## config.mk

```make
export PLATFORM = asap7
export DESIGN_NAME = cbus_aging_arbiter_flat
export DESIGN_NICKNAME = d
export VERILOG_FILES = /design/src/rtl/cbus_aging_arbiter_pkg.sv /design/src/rtl/cbus_aging_arbiter_if.sv /design/src/rtl/cbus_aging_arbiter_pick.sv /design/src/rtl/cbus_aging_arbiter.sv /design/src/flat_wrapper.sv
export SDC_FILE = /design/constraint.sdc
export NUM_CORES = 1
export LEC_CHECK = 0
export ABC_AREA = 1
export BUFFER_PORTS_ARGS = -buffer_cell BUFx2_ASAP7_75t_R
export CAP_MARGIN = 20
export CORE_AREA = 0.8 0.8 11.4 11.6
export CORNER = WC
export DETAILED_ROUTE_END_ITERATION = 12
export DIE_AREA = 0 0 12.2 12.4
export GPL_TIMING_DRIVEN = 0
export PLACE_DENSITY = 0.68
export SYNTH_ARGS = -nofsm -noshare
export SYNTH_HDL_FRONTEND = slang
export SYNTH_SLANG_ARGS = --single-unit
```

## constraint.sdc

```tcl
# times in ps, capacitances in fF
create_clock -name clk -period 527 [get_ports clk]
set_input_delay 52.7 -clock clk [delete_from_list [all_inputs] [get_ports clk]]
set_output_delay 52.7 -clock clk [all_outputs]
set_load 1 [all_outputs]
```

## src/rtl/cbus_aging_arbiter_pkg.sv

```systemverilog
// ============================================================================
// Module   : cbus_aging_arbiter_pkg
// Purpose  : CBus request/response types and arbiter state encoding.
// Revision : 1.0 - initial release
// ============================================================================
`default_nettype none

package cbus_aging_arbiter_pkg;

    typedef struct packed {
        logic        valid;
        logic        is_write;
        logic [2:0]  size;
        logic [31:0] addr;
        logic [3:0]  strobe;
        logic [31:0] data;
        logic [7:0]  len;
        logic [1:0]  burst;
    } cbus_req_t;

    typedef struct packed {
        logic        ready;
        logic        last;
        logic [31:0] data;
    } cbus_resp_t;

    typedef enum logic [0:0] {
        ARB_IDLE = 1'b0,
        ARB_BUSY = 1'b1
    } arb_state_t;

    // Age counters must hold 0..AGE_LIMIT inclusive.
    function automatic int age_width(input int limit);
        return $clog2(limit + 1);
    endfunction

endpackage

`default_nettype wire

```

## src/rtl/cbus_aging_arbiter_if.sv

```systemverilog
// ============================================================================
// Module   : cbus_aging_arbiter_if
// Purpose  : Requester-side and memory-side CBus bundle around the arbiter.
// Revision : 1.0 - initial release
// ============================================================================
`default_nettype none

interface cbus_aging_arbiter_if #(
    parameter int NUM_REQS = 2
);
    import cbus_aging_arbiter_pkg::*;

    cbus_req_t  [NUM_REQS-1:0] ireqs;
    cbus_resp_t [NUM_REQS-1:0] iresps;
    cbus_req_t                 oreq;
    cbus_resp_t                oresp;

    modport slave  (input  ireqs, output iresps, output oreq, input  oresp);
    modport master (output ireqs, input  iresps, input  oreq, output oresp);

endinterface

`default_nettype wire

```

## src/rtl/cbus_aging_arbiter_pick.sv

```systemverilog
// ============================================================================
// Module   : cbus_arb_pick
// Purpose  : Combinational winner select: lowest-index aged requester first,
//            otherwise the highest-index valid requester.
// Revision : 1.0 - initial release
// ============================================================================
`default_nettype none

module cbus_arb_pick #(
    parameter int NUM_REQS  = 2,
    parameter int AGE_W     = 4,
    parameter int AGE_LIMIT = 8,
    parameter int SEL_W     = 1
) (
    input  wire logic [NUM_REQS-1:0]            i_valid,
    input  wire logic [NUM_REQS-1:0][AGE_W-1:0] i_ages,
    output logic      [SEL_W-1:0]               o_idx,
    output logic                                o_found
);

    always_comb begin
        o_idx   = '0;
        o_found = 1'b0;
        for (int i = 0; i < NUM_REQS; i++) begin
            if (i_valid[i]) begin
                o_idx   = SEL_W'(i);
                o_found = 1'b1;
            end
        end
        // Descending scan so the lowest-index aged requester is written last.
        for (int i = NUM_REQS - 1; i >= 0; i--) begin
            if (i_valid[i] && (i_ages[i] == AGE_W'(AGE_LIMIT))) begin
                o_idx = SEL_W'(i);
            end
        end
    end

endmodule

`default_nettype wire

```

## src/rtl/cbus_aging_arbiter.sv

```systemverilog
// ============================================================================
// Module   : cbus_aging_arbiter
// Purpose  : Fixed-priority CBus arbiter with per-requester aging; the grant
//            is held for a whole burst. Optional counters: CBUS_ARB_PERF_EN.
// Revision : 1.0 - initial release
// ============================================================================
`default_nettype none

module cbus_aging_arbiter #(
    parameter int NUM_REQS  = 2,
    parameter int AGE_LIMIT = 8
) (
    input  wire logic                 clk,
    input  wire logic                 reset,
    cbus_aging_arbiter_if.slave       bus
`ifdef CBUS_ARB_PERF_EN
    ,
    output logic [NUM_REQS-1:0][31:0] perf_grants,
    output logic [31:0]               perf_wait
`endif
);
    import cbus_aging_arbiter_pkg::*;

    localparam int AGE_W = age_width(AGE_LIMIT);
    localparam int SEL_W = $clog2(NUM_REQS);

    arb_state_t                       r_state;
    logic [SEL_W-1:0]                 r_sel;
    logic [NUM_REQS-1:0][AGE_W-1:0]   r_age;

    logic [NUM_REQS-1:0] w_valid;
    logic [SEL_W-1:0]    w_pick_idx;
    logic                w_pick_found;
    logic                w_sel_valid;
    logic                w_done;

    always_comb begin
        w_valid = '0;
        for (int i = 0; i < NUM_REQS; i++) begin
            w_valid[i] = bus.ireqs[i].valid;
        end
    end

    assign w_sel_valid = bus.ireqs[r_sel].valid;
    assign w_done      = bus.oresp.ready && bus.oresp.last;

    cbus_arb_pick #(
        .NUM_REQS  (NUM_REQS),
        .AGE_W     (AGE_W),
        .AGE_LIMIT (AGE_LIMIT),
        .SEL_W     (SEL_W)
    ) u_pick (
        .i_valid (w_valid),
        .i_ages  (r_age),
        .o_idx   (w_pick_idx),
        .o_found (w_pick_found)
    );

    always_ff @(posedge clk or posedge reset) begin
        if (reset) begin
            r_state <= ARB_IDLE;
            r_sel   <= '0;
            r_age   <= '0;
        end else begin
            case (r_state)
                ARB_IDLE: begin
                    // Every idle cycle is an arbitration round for the ages.
                    for (int i = 0; i < NUM_REQS; i++) begin
                        if (!w_valid[i] || (w_pick_idx == SEL_W'(i))) begin
                            r_age[i] <= '0;
                        end else if (r_age[i] != AGE_W'(AGE_LIMIT)) begin
                            r_age[i] <= r_age[i] + 1'b1;
                        end
                    end
                    if (w_pick_found) begin
                        r_sel   <= w_pick_idx;
                        r_state <= ARB_BUSY;
                    end
                end
                ARB_BUSY: begin
                    if (w_done || !w_sel_valid) begin
                        r_state <= ARB_IDLE;
                    end
                end
                default: r_state <= ARB_IDLE;
            endcase
        end
    end

    // Output steering follows the state register, so an async reset
    // silences the bus in the same cycle.
    always_comb begin
        bus.oreq   = '0;
        bus.iresps = '0;
        if (r_state == ARB_BUSY) begin
            bus.oreq          = bus.ireqs[r_sel];
            bus.iresps[r_sel] = bus.oresp;
        end
    end

`ifdef CBUS_ARB_PERF_EN
    logic [NUM_REQS-1:0] w_grant_vec;
    logic                w_waiting;

    always_comb begin
        w_grant_vec = '0;
        if (r_state == ARB_BUSY) begin
            w_grant_vec[r_sel] = 1'b1;
        end
    end

    assign w_waiting = |(w_valid & ~w_grant_vec);

    always_ff @(posedge clk or posedge reset) begin
        if (reset) begin
            perf_grants <= '0;
            perf_wait   <= '0;
        end else begin
            if ((r_state == ARB_BUSY) && w_done) begin
                perf_grants[r_sel] <= perf_grants[r_sel] + 32'd1;
            end
            if (w_waiting) begin
                perf_wait <= perf_wait + 32'd1;
            end
        end
    end
`endif

endmodule

`default_nettype wire
```

## src/flat_wrapper.sv

```systemverilog
// flat-port wrapper written by rule: the top's interface ports become plain ports
module cbus_aging_arbiter_flat import cbus_aging_arbiter_pkg::*;
#(
    parameter int NUM_REQS  = 2,
    parameter int AGE_LIMIT = 8
)
  (clk, reset, bus_ireqs, bus_iresps, bus_oreq, bus_oresp);
  cbus_aging_arbiter_if #(.NUM_REQS(NUM_REQS)) bus_i ();
  input  wire logic clk;
  input  wire logic reset;
  input wire logic [$bits(bus_i.ireqs)-1:0] bus_ireqs;
  output wire logic [$bits(bus_i.iresps)-1:0] bus_iresps;
  output wire logic [$bits(bus_i.oreq)-1:0] bus_oreq;
  input wire logic [$bits(bus_i.oresp)-1:0] bus_oresp;
  assign bus_i.ireqs = bus_ireqs;
  assign bus_iresps = bus_i.iresps;
  assign bus_oreq = bus_i.oreq;
  assign bus_i.oresp = bus_oresp;
  cbus_aging_arbiter #(.NUM_REQS(NUM_REQS), .AGE_LIMIT(AGE_LIMIT)) u_core (.clk(clk), .reset(reset), .bus(bus_i));
endmodule
```

## asap7_excerpts/config.mk

```make
# From asap7/config.mk (excerpt)
# A value set with ?= is a default, which the design's own settings replace.
export DONT_USE_CELLS          = *x1p*_ASAP7* *xp*_ASAP7*
export DONT_USE_CELLS          += SDF* ICG*
export MIN_ROUTING_LAYER       ?= M2
export MIN_CLK_ROUTING_LAYER   ?= M4
export MAX_ROUTING_LAYER       ?= M7
```

## asap7_excerpts/tech.lef

```lef
# From asap7/lef/asap7_tech_1x_201209.lef (excerpt)
LAYER M1
  TYPE ROUTING ;
  DIRECTION VERTICAL ;
  PITCH 0.036 ;
  WIDTH 0.018 ;
END M1
LAYER M2
  TYPE ROUTING ;
  DIRECTION HORIZONTAL ;
  WIDTH 0.018 ;
  PITCH 0.045 0.036 ;
END M2
LAYER M3
  TYPE ROUTING ;
  DIRECTION VERTICAL ;
  PITCH 0.036 ;
  WIDTH 0.018 ;
END M3
LAYER M4
  TYPE ROUTING ;
  DIRECTION HORIZONTAL ;
  PITCH 0.048 ;
  WIDTH 0.024 ;
END M4
LAYER M5
  TYPE ROUTING ;
  DIRECTION VERTICAL ;
  PITCH 0.048 ;
  WIDTH 0.024 ;
END M5
LAYER M6
  TYPE ROUTING ;
  DIRECTION HORIZONTAL ;
  PITCH 0.064 ;
  WIDTH 0.032 ;
END M6
LAYER M7
  TYPE ROUTING ;
  DIRECTION VERTICAL ;
  PITCH 0.064 ;
  WIDTH 0.032 ;
  TYPE ROUTING ;
  DIRECTION VERTICAL ;
END M7
# From asap7/lef/asap7sc7p5t_28_R_1x_220121a.lef (excerpt)
SITE asap7sc7p5t
  CLASS CORE ;
  SIZE 0.054 BY 0.270 ;
END asap7sc7p5t
```

## asap7_excerpts/setRC.tcl

```tcl
# From asap7/setRC.tcl (excerpt)
# Resistance in kohm and capacitance in fF, per um of wire. Final timing uses extracted values instead.
set_layer_rc -layer M2 -resistance 4.62311E-02 -capacitance 1.84542E-01
set_layer_rc -layer M3 -resistance 3.63251E-02 -capacitance 1.53955E-01
set_layer_rc -layer M4 -resistance 2.03083E-02 -capacitance 1.89434E-01
set_layer_rc -layer M5 -resistance 1.93005E-02 -capacitance 1.71593E-01
set_layer_rc -layer M6 -resistance 1.18619E-02 -capacitance 1.76146E-01
set_layer_rc -layer M7 -resistance 1.25311E-02 -capacitance 1.47030E-01
set_wire_rc -signal -resistance 3.23151E-02 -capacitance 1.73323E-01
set_wire_rc -clock -resistance 5.13971E-02 -capacitance 1.44549E-01
```

## asap7_excerpts/cells.lib

```liberty
/* Excerpt of the cell library that the flow read, with its values unchanged. It holds, for a
   selection of cell families, the type with the most instances after synthesis of the first run.
   Some cells of the worst setup path after synthesis of the first run are included. Some of that
   path's arcs have their delay table, in full. Of an arc's conditions, only those that set its
   delay on the path are kept. Units and nominal conditions, the same in each file, are given once.
   Everything else is left out. */
/* asap7/lib/NLDM/asap7sc7p5t_AO_RVT_SS_nldm_211120.lib.gz */
library (asap7sc7p5t_AO_RVT_SS_nldm_211120) {
  delay_model : table_lookup;
  capacitive_load_unit (1,ff);
  leakage_power_unit : "1pW";
  time_unit : "1ps";
  voltage_unit : "1V";
  input_threshold_pct_fall : 50;
  input_threshold_pct_rise : 50;
  nom_temperature : 100;
  nom_voltage : 0.63;
  output_threshold_pct_fall : 50;
  output_threshold_pct_rise : 50;
  slew_lower_threshold_pct_fall : 10;
  slew_lower_threshold_pct_rise : 10;
  slew_upper_threshold_pct_fall : 90;
  slew_upper_threshold_pct_rise : 90;
  operating_conditions (PVT_0P63V_100C) {
    process : 1;
    temperature : 100;
    voltage : 0.63;
  }
  lu_table_template (delay_template_7x7_x1) {
    variable_1 : input_net_transition;
    variable_2 : total_output_net_capacitance;
  }
  cell (AO22x2_ASAP7_75t_R) {
    area : 0.1458;
    leakage_power () {
      value : 2634.74;
    }
    pin (Y) {
      direction : output;
      function : "(A1 * A2) + (B1 * B2)";
      timing () {
        related_pin : "B1";
        timing_sense : positive_unate;
        timing_type : combinational;
        when : "(!A1 * A2 * B2)";
        cell_fall (delay_template_7x7_x1) {
          index_1 ("5, 10, 20, 40, 80, 160, 320");
          index_2 ("1.44, 2.88, 5.76, 11.52, 23.04, 46.08, 92.16");
          values ( \
            "39.2768, 44.6756, 53.4801, 68.7489, 97.3075, 153.38, 265.056", \
            "40.5514, 45.9661, 54.7495, 70.0147, 98.577, 154.651, 266.331", \
            "43.3722, 48.7819, 57.6023, 72.8685, 101.441, 157.52, 269.203", \
            "49.7763, 55.1813, 63.9769, 79.2669, 107.851, 163.938, 275.624", \
            "61.0953, 66.6072, 75.5054, 90.9078, 119.425, 175.512, 287.199", \
            "76.5753, 82.4196, 91.7087, 107.373, 136.285, 192.459, 304.036", \
            "97.4397, 103.845, 113.779, 129.86, 158.834, 215.178, 327.122" \
          );
        }
      }
    }
    pin (A1) {
      direction : input;
      capacitance : 0.470834;
    }
    pin (A2) {
      direction : input;
      capacitance : 0.516788;
    }
    pin (B1) {
      direction : input;
      capacitance : 0.504317;
    }
    pin (B2) {
      direction : input;
      capacitance : 0.543511;
    }
  }
}
/* asap7/lib/NLDM/asap7sc7p5t_INVBUF_RVT_SS_nldm_220122.lib.gz */
library (asap7sc7p5t_INVBUF_RVT_SS_nldm_211120) {
  cell (BUFx6f_ASAP7_75t_R) {
    area : 0.1458;
    leakage_power () {
      value : 5657.71;
    }
    pin (Y) {
      direction : output;
      function : "A";
    }
    pin (A) {
      direction : input;
      capacitance : 1.11924;
    }
  }
}
/* asap7/lib/NLDM/asap7sc7p5t_SEQ_RVT_SS_nldm_220123.lib */
library (asap7sc7p5t_SEQ_RVT_SS_nldm_220123) {
  cell (DFFASRHQNx1_ASAP7_75t_R) {
    area : 0.37908;
    leakage_power () {
      value : 4004.39;
    }
    pin (QN) {
      direction : output;
      function : "IQN";
    }
    pin (CLK) {
      direction : input;
      capacitance : 0.433982;
    }
    pin (D) {
      direction : input;
      capacitance : 0.527811;
    }
    pin (RESETN) {
      direction : input;
      capacitance : 0.704025;
    }
    pin (SETN) {
      direction : input;
      capacitance : 1.02641;
    }
    ff (IQN,IQNN) {
      clear : "!SETN";
      clocked_on : "CLK";
      next_state : "!D";
      preset : "!RESETN";
    }
  }
}
/* asap7/lib/NLDM/asap7sc7p5t_SIMPLE_RVT_SS_nldm_211120.lib.gz */
library (asap7sc7p5t_SIMPLE_RVT_SS_nldm_211120) {
  lu_table_template (delay_template_7x7_x1) {
    variable_1 : input_net_transition;
    variable_2 : total_output_net_capacitance;
  }
  cell (AND2x2_ASAP7_75t_R) {
    area : 0.08748;
    leakage_power () {
      value : 2258.46;
    }
    pin (Y) {
      direction : output;
      function : "(A * B)";
    }
    pin (A) {
      direction : input;
      capacitance : 0.447496;
    }
    pin (B) {
      direction : input;
      capacitance : 0.490388;
    }
  }
  cell (NAND2x1_ASAP7_75t_R) {
    area : 0.08748;
    leakage_power () {
      value : 1019.9;
    }
    pin (Y) {
      direction : output;
      function : "(!A) + (!B)";
    }
    pin (A) {
      direction : input;
      capacitance : 0.924899;
    }
    pin (B) {
      direction : input;
      capacitance : 0.924444;
    }
  }
  cell (NOR2x2_ASAP7_75t_R) {
    area : 0.1458;
    pin (Y) {
      direction : output;
      function : "(!A * !B)";
      timing () {
        related_pin : "B";
        timing_sense : negative_unate;
        timing_type : combinational;
        cell_fall (delay_template_7x7_x1) {
          index_1 ("5, 10, 20, 40, 80, 160, 320");
          index_2 ("1.44, 2.88, 5.76, 11.52, 23.04, 46.08, 92.16");
          values ( \
            "10.3059, 13.9895, 21.1008, 35.1225, 63.0514, 118.84, 230.519", \
            "12.0117, 15.7406, 22.9417, 36.9486, 64.8714, 120.69, 232.24", \
            "15.6109, 19.4243, 26.5561, 40.7421, 68.6444, 124.404, 235.833", \
            "20.764, 25.9905, 34.0992, 48.1849, 76.2921, 132.044, 243.336", \
            "28.0662, 35.3628, 46.5631, 63.4651, 91.5749, 147.092, 258.34", \
            "38.5984, 48.7032, 64.3616, 87.7314, 122.444, 178.716, 288.761", \
            "54.1154, 67.5355, 89.3344, 121.215, 169.709, 239.811, 352.845" \
          );
        }
      }
    }
    pin (A) {
      direction : input;
      capacitance : 1.81013;
    }
    pin (B) {
      direction : input;
      capacitance : 1.92722;
    }
  }
}
```

Use of the excerpt's cells after synthesis of the first run
{"lib_cell": "AO22x2", "count": 80, "total_area_um2": 11.664}
{"lib_cell": "AND2x2", "count": 37, "total_area_um2": 3.237}
{"lib_cell": "BUFx6f", "count": 15, "total_area_um2": 2.187}
{"lib_cell": "DFFASRHQNx1", "count": 6, "total_area_um2": 2.274}
{"lib_cell": "NAND2x1", "count": 6, "total_area_um2": 0.525}
{"lib_cell": "NOR2x2", "count": 3, "total_area_um2": 0.437}
{"lib_cell": "types not in the excerpt (15)", "count": 75, "total_area_um2": 7.115}
{"lib_cell": "total", "count": 222, "total_area_um2": 27.440}

Worst setup path after synthesis of the first run, arc by arc
Ideal clock, no wire load.
{"block": "synth_path_start", "path_kind": "register to output", "launch_clock_arrival_ps": 0.0}
{"lib_cell": "DFFASRHQNx1", "arc": "CLK -> QN", "edges": "rise -> fall", "input_transition_ps": 0.0, "fanout": 1, "load_cap_fF": 1.12, "arc_delay_ps": 83.7}
{"lib_cell": "BUFx6f", "arc": "A -> Y", "edges": "fall -> fall", "input_transition_ps": 40.5, "fanout": 10, "load_cap_fF": 7.41, "arc_delay_ps": 40.8}
{"lib_cell": "INVx3", "arc": "A -> Y", "edges": "fall -> rise", "input_transition_ps": 20.3, "fanout": 3, "load_cap_fF": 2.89, "arc_delay_ps": 16.6}
{"lib_cell": "NOR2x2", "arc": "B -> Y", "edges": "rise -> fall", "input_transition_ps": 19.3, "fanout": 10, "load_cap_fF": 9.67, "arc_delay_ps": 35.9}
{"lib_cell": "BUFx6f", "arc": "A -> Y", "edges": "fall -> fall", "input_transition_ps": 57.0, "fanout": 10, "load_cap_fF": 4.98, "arc_delay_ps": 42.6}
{"lib_cell": "AO22x2", "arc": "B1 -> Y", "edges": "fall -> fall", "input_transition_ps": 17.4, "fanout": 1, "load_cap_fF": 1.00, "arc_delay_ps": 41.0}
{"block": "synth_path_end", "arrival_time_ps": 260.6, "t_required_ps": 474.3, "path_slack_ps": 213.7}

==> results of run 1 <==
## Yosys cell counts (all sizes together)
library cell / instances
AND3: 34
NOR3: 1
AO22: 82
BUF: 29
OAI21: 3
DFFASRHQN: 6
XOR2: 3
INV: 7
AO21: 2
AOI21: 2
AND2: 37
NAND2: 6
NAND3: 1
TIEHI: 1
NOR2: 8
## layout by cell type, fill, tap and decap left out, drive strengths merged
master / instances
NAND2: 6
AND3: 34
NOR3: 1
XOR2: 3
AO21: 2
NAND3: 1
TIEHI: 6
INV: 7
OAI21: 3
BUF: 384
DFFASRHQN: 6
AND2: 37
AO22: 82
NOR2: 8
AOI21: 2
## layer usage
layer | up-vias | share of wire (%) | global-route usage, %
M1 | 1549 | - | -
M2 | 1910 | 32 | 23.2
M3 | 445 | 41 | 21.2
M4 | 219 | 15 | 5.82
M5 | 0 | 12 | 6.26
M6 | 0 | 0 | 0
M7 | - | 0 | 0
## per-stage QoR
| stage | cell area [um^2] | total power, uW | cells | hold slack [ps] | utilization, % |
|---|---|---|---|---|---|
| 2_1_floorplan | 27.7 | 281 | 227 | 43.7 | - |
| 3_3_place_gp | 55.6 | 445 | 657 | 75.2 | 49.9 |
| 3_5_place_dp | 55.6 | 447 | 657 | 76.0 | 49.9 |
| 4_1_cts | 55.8 | 456 | 660 | 16.0 | 50.1 |
| 5_1_grt | 55.8 | 472 | 660 | 13.4 | 50.1 |
| 6_report | 55.8 | 453 | 660 | 14.4 | 50.1 |
## worst register-to-register path, delay by kind of cell, from the launching register on
kind	cells	stage delay (ps)
flops	1	128
compound gates	2	65
simple gates	3	93
## worst min-delay path by stage
| stage | end | cells after the start |
|---|---|---|
| 6_report | u_core.r_age[2]$_DFFE_PP0P_ | 2 |
| 2_1_floorplan | u_core.r_age[0]$_DFFE_PP0P_ | 1 |
| 3_5_place_dp | u_core.r_age[2]$_DFFE_PP0P_ | 2 |
| 5_1_grt | u_core.r_age[2]$_DFFE_PP0P_ | 2 |
| 4_1_cts | u_core.r_age[2]$_DFFE_PP0P_ | 2 |
| 3_3_place_gp | u_core.r_age[3]$_DFFE_PP0P_ | 2 |
## registers in the layout, summed over array words and instances, names as in the netlist
name	cells
u_core.r_sel	1
u_core.r_state	1
u_core.r_age	4
## power groups by stage
| stage | Sequential [uW] | Combinational [uW] | Clock [uW] |
|---|---|---|---|
| finish | 19.0 | 425 | 8.12 |
| global placement | 19.0 | 426 | 0 |
| CTS | 19.0 | 429 | 7.98 |
| global route | 19.2 | 444 | 8.61 |
| floorplan | 18.8 | 262 | 0 |
| detailed placement | 19.2 | 428 | 0 |
## logic make-up after synthesis
family	count (synthesis)	share of synthesized area (%)
compound gates	89	46.2
xor+xnor	3	1.75
buf+inv	36	14.2
flops	6	8.29
other cells	1	0.159
simple gates	87	29.4
## final cells by class
cell class	count	share of cell area [%]
Tie cell	6	0.470
Tap cell	78	4.08
Buffer	29	6.32
Clock buffer	3	0.392
Sequential cell	6	4.08
Inverter	7	0.653
Multi-Input combinational cell	179	38.0
Timing Repair Buffer	352	46.0
==> flow_metrics.env, run 1 <==
export IMPL_htree_levels=1
export IMPL_min_period_over_period_pct=80.6
export IMPL_finClkSkew_ps=3.37
export IMPL_syn_area_um2=27.4
export IMPL_internal_power_uw=260
export IMPL_first_pass_iters=4
export IMPL_dp_hpwl_um=1370
export IMPL_timing_reg2reg_setup_slack_ps=210
export IMPL_clk_pin_slew_worst_paths_ps=20
export IMPL_clock_latency_ps=53
export IMPL_setup_viol=0
export IMPL_worst_pin_slew_ps=102
export IMPL_worst_path_max_delay_cell="DFFASRHQNx1"
export IMPL_synth_warning_count=1
export IMPL_cp_endpoint="bus_oreq[19]"
export IMPL_fmax_ghz=2.35
export IMPL_tritoncts="built"
export IMPL_die_area_um2=151
export IMPL_synth_avg_cell_area_um2=0.124
export IMPL_vias_per_cell=6.25
export IMPL_worstPathArrival_ps=372
export IMPL_drtIter0Drc=19
export IMPL_wirelength_um=1530
export IMPL_io_buffers=352
export IMPL_fillers=621
export IMPL_cts_setup_buffers=0
export IMPL_timing_rr_end="u_core.r_age[3]$_DFFE_PP0P_"
export IMPL_critPathMaxFanout=10
export IMPL_start_util_pct=24.6
export IMPL_crit_buf_inv=4
export IMPL_drv_cap=0
export IMPL_hold_path_class="input port to asynchronous set/reset pin"
export IMPL_required_ps=474
export IMPL_drcViolationCount=0
export IMPL_start_kind="register"
export IMPL_postLayoutSetupSlackWorst_ps=102
export IMPL_wl_m3_um=627
export IMPL_outcome="finished, final reports clean"
export IMPL_place_ws_ps=156
export IMPL_die_h_um=12.4
export IMPL_pwr_share_seq_pct=4.2
export IMPL_grt_pass1_vias=4198
export IMPL_rsz0062_at_grt="no"
export IMPL_cts_resized=0
export IMPL_post_drt_wl_per_cell_um=2.32
export IMPL_critPathTopFamily="buffers and inverters"
export IMPL_cpPeakStageDelay_ps=90
export IMPL_grt_use_total_pct=11.4
export IMPL_peakVddDrop_uv=3170
export IMPL_tns_ps=0
export IMPL_ys_ff_latch=6
export IMPL_grt_max_degree=11
export IMPL_switching_share_pct=42.4
export IMPL_ys_top_cells_by_area="AO22x2 (43%), AND2x2 (12%), AND3x1 (11%)"
export IMPL_p_per_area_mw_per_mm2=8110
export IMPL_switchingPower_uw=192
export IMPL_cts_path_max_buffers=2
export IMPL_grt_overflow=0
export IMPL_clockRootBuffer="BUFx2"
export IMPL_core_area_um2=111
export IMPL_final_seq_area_um2=2.27
export IMPL_total_leakage_power_uw=0.798
export IMPL_yosysTopAreaCellShare_pct=42.5
export IMPL_p_clk_share_pct=1.8
export IMPL_rows=39
export IMPL_wl_m4_um=225
export IMPL_ioPinCount=353
export IMPL_area_delta_synth_final_pct=103
export IMPL_multi_input_area_um2=21.2
export IMPL_yosysUniqueCellTypes=21
export IMPL_antennaDiodeCount=0
export IMPL_slew_violations=0
export IMPL_cp_end_kind="output pin"
export IMPL_crit_type="register to output pin"
export IMPL_wl_m2_um=495
export IMPL_vias=4123
export IMPL_r2r_start="u_core.r_age[0]$_DFFE_PP0P_"
export IMPL_holdBufCountCts=0
export IMPL_max_slew_margin_pct=68.1
export IMPL_fin_crit_ps=425
export IMPL_netlist_top_cell_by_area="AO22x2"
export IMPL_antenna_left=0
export IMPL_synth_seq_area_share_pct=8.29
export IMPL_clkSinkCount=6
export IMPL_worstPathCellList="BUFx6f > INVx3 > NOR2x2 > BUFx6f > AO22x2 > BUFx2"
export IMPL_cp_common_cell="BUFx6f"
export IMPL_crit_cells=6
export IMPL_startpoint="u_core.r_sel$_DFFE_PP0P_"
export IMPL_cts_buffers=3
export IMPL_syn_instance_count=222
export IMPL_grt_pass1_wl_um=2220
export IMPL_place_congestion=0.617
export IMPL_finalHoldViolCount=0
export IMPL_r2r_cells=5
export IMPL_die_w_um=12.2
export IMPL_drive_gt1_share_pct=87.6
export IMPL_p_comb_share_pct=94.0
export IMPL_finish_net_count=786
No activity file was read; power rests on OpenSTA's default activity.
==> run 2, diff against run 1 <==
--- a/config.mk
+++ b/config.mk
@@ -8,12 +8,12 @@
 export ABC_AREA = 1
 export BUFFER_PORTS_ARGS = -buffer_cell BUFx2_ASAP7_75t_R
 export CAP_MARGIN = 20
-export CORE_AREA = 0.8 0.8 11.4 11.6
+export CORE_AREA = 0.8 0.8 7.9 15.1
 export CORNER = WC
 export DETAILED_ROUTE_END_ITERATION = 12
-export DIE_AREA = 0 0 12.2 12.4
+export DIE_AREA = 0 0 8.7 15.9
 export GPL_TIMING_DRIVEN = 0
-export PLACE_DENSITY = 0.68
+export PLACE_DENSITY = 0.78
 export SYNTH_ARGS = -nofsm -noshare
 export SYNTH_HDL_FRONTEND = slang
 export SYNTH_SLANG_ARGS = --single-unit
==> constraint.sdc (replaced) <==
# times in ps, capacitances in fF
create_clock -name clk -period 390 [get_ports clk]
set_input_delay 39 -clock clk [delete_from_list [all_inputs] [get_ports clk]]
set_output_delay 39 -clock clk [all_outputs]
set_load 1 [all_outputs]
==> flow_metrics.env, run 2 (synthesis results as in run 1) <==
export IMPL_total_leakage_power_uw=0.898
export IMPL_drv_cap=0
export IMPL_post_drt_wl_per_cell_um=2.23
export IMPL_p_clk_share_pct=2.2
export IMPL_wl_m2_um=430
export IMPL_regMostFlops="u_core.r_age"
export IMPL_utilization_pct=60.5
export IMPL_grt_overflow=0
export IMPL_wl_m4_um=281
export IMPL_switching_share_pct=40.0
export IMPL_vias_per_cell=6.07
export IMPL_core_area_um2=99.3
export IMPL_clkSinkCount=6
export IMPL_die_w_um=8.70
export IMPL_grt_pass1_vias=4334
export IMPL_worst_pin_slew_ps=100
export IMPL_max_slew_margin_pct=68.7
export IMPL_largestRegisters="u_core.r_age x4, u_core.r_sel x1, u_core.r_state x1"
export IMPL_min_from="bus_ireqs[165]"
export IMPL_antennaDiodeCount=0
export IMPL_placed_area_um2=56.4
export IMPL_critPathMaxFanout=4
export IMPL_antenna_left=0
export IMPL_drcViolationCount=0
export IMPL_grt_pass1_wl_um=2260
export IMPL_clockRootBuffer="BUFx4"
export IMPL_grt_use_total_pct=12.9
export IMPL_critPathTopFamily="buffers and inverters"
export IMPL_min_period_over_period_pct=104
export IMPL_wirelength_um=1570
export IMPL_final_common_cell="BUFx2"
export IMPL_cp_end_kind="output pin"
export IMPL_postLayoutSetupSlackWorst_ps=-15.5
export IMPL_ioPinCount=353
export IMPL_worstPathCellList="BUFx6f > BUFx2 > AND2x2 > AO21x1 > AND2x2 > BUFx2"
export IMPL_fmax_ghz=2.47
export IMPL_rows=52
export IMPL_finalHoldViolCount=0
export IMPL_failed_checks="setup timing"
export IMPL_die_area_um2=138
export IMPL_timing_reg2reg_setup_slack_ps=77
export IMPL_drive_gt1_share_pct=88.0
export IMPL_clock_latency_ps=64
export IMPL_rsz0062_at_grt="yes"
export IMPL_fin_cells=702
export IMPL_place_ws_ps=40.0
export IMPL_worstPathArrival_ps=366
export IMPL_r2r_start="u_core.r_age[0]$_DFFE_PP0P_"
export IMPL_r2r_cells=5
export IMPL_area_delta_synth_final_pct=119
export IMPL_hold_depth=3
export IMPL_cts_path_max_buffers=2
export IMPL_power_total_uw=700
export IMPL_place_congestion=0.661
export IMPL_first_pass_iters=4
export IMPL_dpl_cell_count=683
export IMPL_finish_net_count=802
export IMPL_outcome="complete, but fails checks"
export IMPL_dp_hpwl_um=1370
export IMPL_cpPeakStageDelay_ps=90
export IMPL_peakVddDrop_uv=2720
export IMPL_wl_m3_um=733
export IMPL_drtIter0Drc=33
export IMPL_vias=4263
export IMPL_multi_input_area_um2=21.6
export IMPL_io_buffers=352
export IMPL_p_comb_share_pct=94.1
export IMPL_finClkSkew_ps=1.34
export IMPL_start_util_pct=27.6
export IMPL_worst_path_max_delay_cell="DFFASRHQNx1"
export IMPL_htree_levels=1
export IMPL_final_seq_area_um2=2.27
export IMPL_final_area_um2=60.1
export IMPL_crit_buf_inv=3
export IMPL_slew_violations=0
export IMPL_die_h_um=15.9
export IMPL_fillers=541
export IMPL_clk_pin_slew_worst_paths_ps=17
export IMPL_start_kind="register"
export IMPL_pwr_share_seq_pct=3.7
export IMPL_crit_type="register to output pin"
export IMPL_fin_crit_ps=405
export IMPL_startpoint="u_core.r_sel$_DFFE_PP0P_"
export IMPL_largest_reg_flops=4
export IMPL_required_ps=351
export IMPL_internal_power_uw=419
export IMPL_cts_buffers=3
export IMPL_layout_common_cells="BUFx2 (323), AO22x2 (80), BUFx3 (43)"
export IMPL_holdPathEnd="u_core.r_state$_DFF_PP0_"
export IMPL_grt_max_degree=11
export IMPL_switchingPower_uw=280
export IMPL_hold_path_class="input port to register"
export IMPL_setup_viol=116
export IMPL_p_per_area_mw_per_mm2=11700
export IMPL_tritoncts="built"
export IMPL_timing_rr_end="u_core.r_age[3]$_DFFE_PP0P_"
[run 2: cell types whose count changed in the layout (fill, tap and decap cells not counted)]
| cell | previous run | this run |
|---|---|---|
| AND2x4 | 0 | 1 |
| NOR2x2 | 3 | 5 |
| BUFx2 | 365 | 323 |
| INVx3 | 2 | 1 |
| BUFx4f | 3 | 0 |
| BUFx4 | 0 | 3 |
| AND2x2 | 37 | 36 |
| INVx5 | 0 | 1 |
| BUFx12f | 1 | 6 |
| BUFx3 | 0 | 43 |
| BUFx6f | 15 | 23 |
[run 2: worst reg2reg max path, stage delays in order (launching register included)]
cell	delay (ps)
DFFASRHQNx1	127
NAND2x1	41
NOR2x1	26
AOI21x1	25
AOI21x1	38
NOR2x1	23
[run 2: layout make-up]
class                      count  share of cell area, %
timing repair buffer         366                   46.8
inverter                       7                  0.655
tap                          104                   5.05
multi-input combinational    181                   35.9
sequential                     6                   3.79
clock buffer                   3                  0.510
tie                            6                  0.437
buffer                        29                   6.84
[run 2: routing by layer]
layer  GRT usage, %  share of wire [%]  vias to the layer above
M5             4.47                7.8                        0
M7                0                  0                        -
M6                0                  0                        0
M4             8.65                 18                      149
M3             28.7                 47                      472
M2             20.7                 27                     2059
M1                -                  -                     1583
[run 2: worst max path at each step]
stage	end	slack (ps)	depth (start not counted)
after floorplan	u_core.r_age[0]$_DFFE_PP0P_	90	5
after global placement	bus_oreq[16]	38	6
after detailed placement	bus_oreq[16]	40	6
after CTS	bus_oreq[23]	-17	6
after global routing	bus_oreq[25]	-24	6
final	bus_oreq[82]	-15	6
[run 2: repair_timing]
item	in CTS	in global routing
pin swaps	2	2
endpoints found under the hold margin	6	0
hold buffers	1	0
setup endpoints to repair	143	131
setup buffers	8	0
cloned	7	0
gates resized for setup	63	10
[run 2: stage by stage]
step	hold slack [ps]	setup TNS [ps]
final	12.2	-1024
after global routing	14.6	-2271
after CTS	11.6	-1401
after detailed placement	62.8	0
after global placement	62.0	0
after floorplan	30.0	0
[run 2: power groups by stage]
stage	Combinational, uW	Sequential [uW]	Clock, uW
after floorplan	354	25.4	0
final	659	25.6	15.4
after detailed placement	576	25.9	0
after global placement	571	25.7	0
after CTS	648	25.6	15.7
after global routing	684	26.0	16.2
==> run 3, diff against run 2 <==
--- a/config.mk
+++ b/config.mk
@@ -8,12 +8,14 @@
 export ABC_AREA = 1
 export BUFFER_PORTS_ARGS = -buffer_cell BUFx2_ASAP7_75t_R
 export CAP_MARGIN = 20
-export CORE_AREA = 0.8 0.8 7.9 15.1
+export CORE_AREA = 0.8 0.8 8.5 16.2
 export CORNER = WC
 export DETAILED_ROUTE_END_ITERATION = 12
-export DIE_AREA = 0 0 8.7 15.9
+export DIE_AREA = 0 0 9.3 17
 export GPL_TIMING_DRIVEN = 0
-export PLACE_DENSITY = 0.78
+export PLACE_DENSITY = 0.75
 export SYNTH_ARGS = -nofsm -noshare
 export SYNTH_HDL_FRONTEND = slang
+export SYNTH_HIERARCHICAL = 1
+export SYNTH_MINIMUM_KEEP_SIZE = 0
 export SYNTH_SLANG_ARGS = --single-unit
==> flow_metrics.env, run 3 <==
export IMPL_wl_m4_um=416
export IMPL_wirelength_um=1810
export IMPL_syn_area_um2=29.8
export IMPL_largest_reg_flops=4
export IMPL_drtIter0Drc=48
export IMPL_clockRootBuffer="BUFx4"
export IMPL_first_pass_iters=4
export IMPL_setup_viol=130
export IMPL_fin_crit_ps=407
export IMPL_finClkSkew_ps=1.26
export IMPL_total_leakage_power_uw=1.12
export IMPL_wl_m2_um=534
export IMPL_area_delta_synth_final_pct=123
export IMPL_antennaDiodeCount=0
export IMPL_postLayoutSetupSlackWorst_ps=-16.6
export IMPL_grt_use_total_pct=12.7
export IMPL_start_kind="register"
export IMPL_regMostFlops="u_core/r_age"
export IMPL_timing_reg2reg_setup_slack_ps=21
export IMPL_finish_net_count=824
export IMPL_max_slew_margin_pct=73.0
export IMPL_largestRegisters="u_core/r_age x4, u_core/r_sel x1, u_core/r_state x1"
export IMPL_core_area_um2=118
export IMPL_clock_latency_ps=65
export IMPL_min_period_over_period_pct=104
export IMPL_drive_gt1_share_pct=86.5
export IMPL_drcViolationCount=0
export IMPL_place_ws_ps=-1.44
export IMPL_tritoncts="built"
export IMPL_fmax_ghz=2.46
export IMPL_worst_pin_slew_ps=86.5
export IMPL_layout_common_cells="BUFx2 (311), AO22x2 (82), BUFx6f (62)"
export IMPL_r2r_cells=7
export IMPL_slew_violations=0
export IMPL_crit_type="register to output pin"
export IMPL_vias=4524
export IMPL_wl_m3_um=742
export IMPL_critPathMaxFanout=6
export IMPL_rows=57
export IMPL_drv_cap=0
export IMPL_start_util_pct=25.3
export IMPL_cpPeakStageDelay_ps=92
export IMPL_finalHoldViolCount=0
export IMPL_ioPinCount=353
export IMPL_worstPathArrival_ps=368
export IMPL_place_congestion=0.597
export IMPL_timing_rr_end="u_core/r_age[2]$_DFFE_PP0P_"
export IMPL_io_buffers=352
export IMPL_htree_levels=1
export IMPL_p_per_area_mw_per_mm2=11300
export IMPL_synth_avg_cell_area_um2=0.126
export IMPL_failed_checks="setup timing"
export IMPL_grt_max_degree=11
export IMPL_cp_common_cell="BUFx6f"
export IMPL_grt_overflow=0
export IMPL_cp_end_kind="output pin"
export IMPL_die_h_um=17
export IMPL_clkSinkCount=6
export IMPL_hold_path_class="input port to asynchronous set/reset pin"
export IMPL_crit_buf_inv=4
export IMPL_vias_per_cell=6.16
export IMPL_worst_path_max_delay_cell="DFFASRHQNx1"
export IMPL_cts_path_max_buffers=2
export IMPL_rsz0062_at_grt="yes"
export IMPL_worstPathCellList="BUFx6f > BUFx6f > NOR2x2 > BUFx6f > AO22x2 > BUFx3"
export IMPL_die_area_um2=158
export IMPL_post_drt_wl_per_cell_um=2.47
export IMPL_clk_pin_slew_worst_paths_ps=17
export IMPL_cts_buffers=3
export IMPL_r2r_start="u_core/r_age[0]$_DFFE_PP0P_"
export IMPL_die_w_um=9.30
export IMPL_critPathTopFamily="buffers and inverters"
export IMPL_final_common_cell="BUFx2"
export IMPL_dp_hpwl_um=1490
export IMPL_grt_pass1_vias=4259
export IMPL_utilization_pct=56.4
export IMPL_syn_instance_count=237
export IMPL_antenna_left=0
export IMPL_required_ps=351
export IMPL_outcome="complete, but fails checks"
export IMPL_peakVddDrop_uv=2430
export IMPL_synth_warning_count=34
export IMPL_grt_pass1_wl_um=2450
==> run 3: how the worst max path moves through the flow <==
stage | startpoint | endpoint | slack [ps] | cells past startpoint
final | u_core/r_state$_DFF_PP0_ | bus_oreq[4] | -17 | 6
after global routing | u_core/r_sel$_DFFE_PP0P_ | bus_oreq[75] | -26 | 6
after CTS | u_core/r_state$_DFF_PP0_ | bus_oreq[33] | -14 | 5
after detailed placement | u_core/r_age[3]$_DFFE_PP0P_ | u_core/r_age[3]$_DFFE_PP0P_ | -1 | 8
after global placement | u_core/r_age[3]$_DFFE_PP0P_ | u_core/r_age[3]$_DFFE_PP0P_ | 0.6 | 8
after floorplan | u_core/r_age[3]$_DFFE_PP0P_ | u_core/r_age[3]$_DFFE_PP0P_ | 22 | 8
==> run 3: power by group <==
group / leakage, uW / internal (uW) / switching (uW)
logic: 1.11 / 424 / 293
clock network: 0.00495 / 10.7 / 5.10
registers: 0.0124 / 17.8 / 4.05
total: 1.12 / 452 / 302
==> run 3: worst reg2reg max path: cells and delay by family, from the launching register on <==
family                 cells  stage delay (ps)
AOI/OAI and AO/OA          2               52
and+or+nand+nor            4              133
buffers and inverters      1               36
DFF                        1              117
==> run 3: per-layer routing <==
| layer | up-vias | part of all wire [%] | global-route usage, % |
|---|---|---|---|
| M1 | 1650 | - | - |
| M2 | 2206 | 29 | 23.5 |
| M3 | 536 | 41 | 22.8 |
| M4 | 132 | 23 | 13.1 |
| M5 | 0 | 6.7 | 3.69 |
| M6 | 0 | 0 | 0 |
| M7 | - | 0 | 0 |
==> run 3: timing repair <==
action / 4_1_cts / 5_1_grt
gates resized for setup: 87 / 71
setup buffers: 8 / 1
endpoints found under the setup margin: 116 / 153
endpoints found under the hold margin: 6 / 0
pin swaps: 2 / 12
gates cloned: 10 / 3
hold buffers: 1 / 0
==> run 3: area by class of cell <==
cell class                      count  area, um^2
Fill cell                         597        51.4
Buffer                             29        4.17
Multi-Input combinational cell    192        24.2
Tie cell                            6       0.262
Tap cell                          114        3.32
Sequential cell                     6        2.27
Inverter                           12       0.758
Clock buffer                        3       0.306
Timing Repair Buffer              372        31.3
==> run 3: metrics by stage <==
stage	hold WS, ps	instance area, um^2	cells	setup TNS (ps)	total power (uW)
2_1_floorplan	30.0	30.0	242	0	372
3_3_place_gp	63.8	59.0	708	0	598
3_5_place_dp	64.9	59.0	708	-1.44	600
4_1_cts	18.8	63.7	730	-951	706
5_1_grt	19.3	66.6	734	-2488	782
6_report	18.6	66.6	734	-832	755
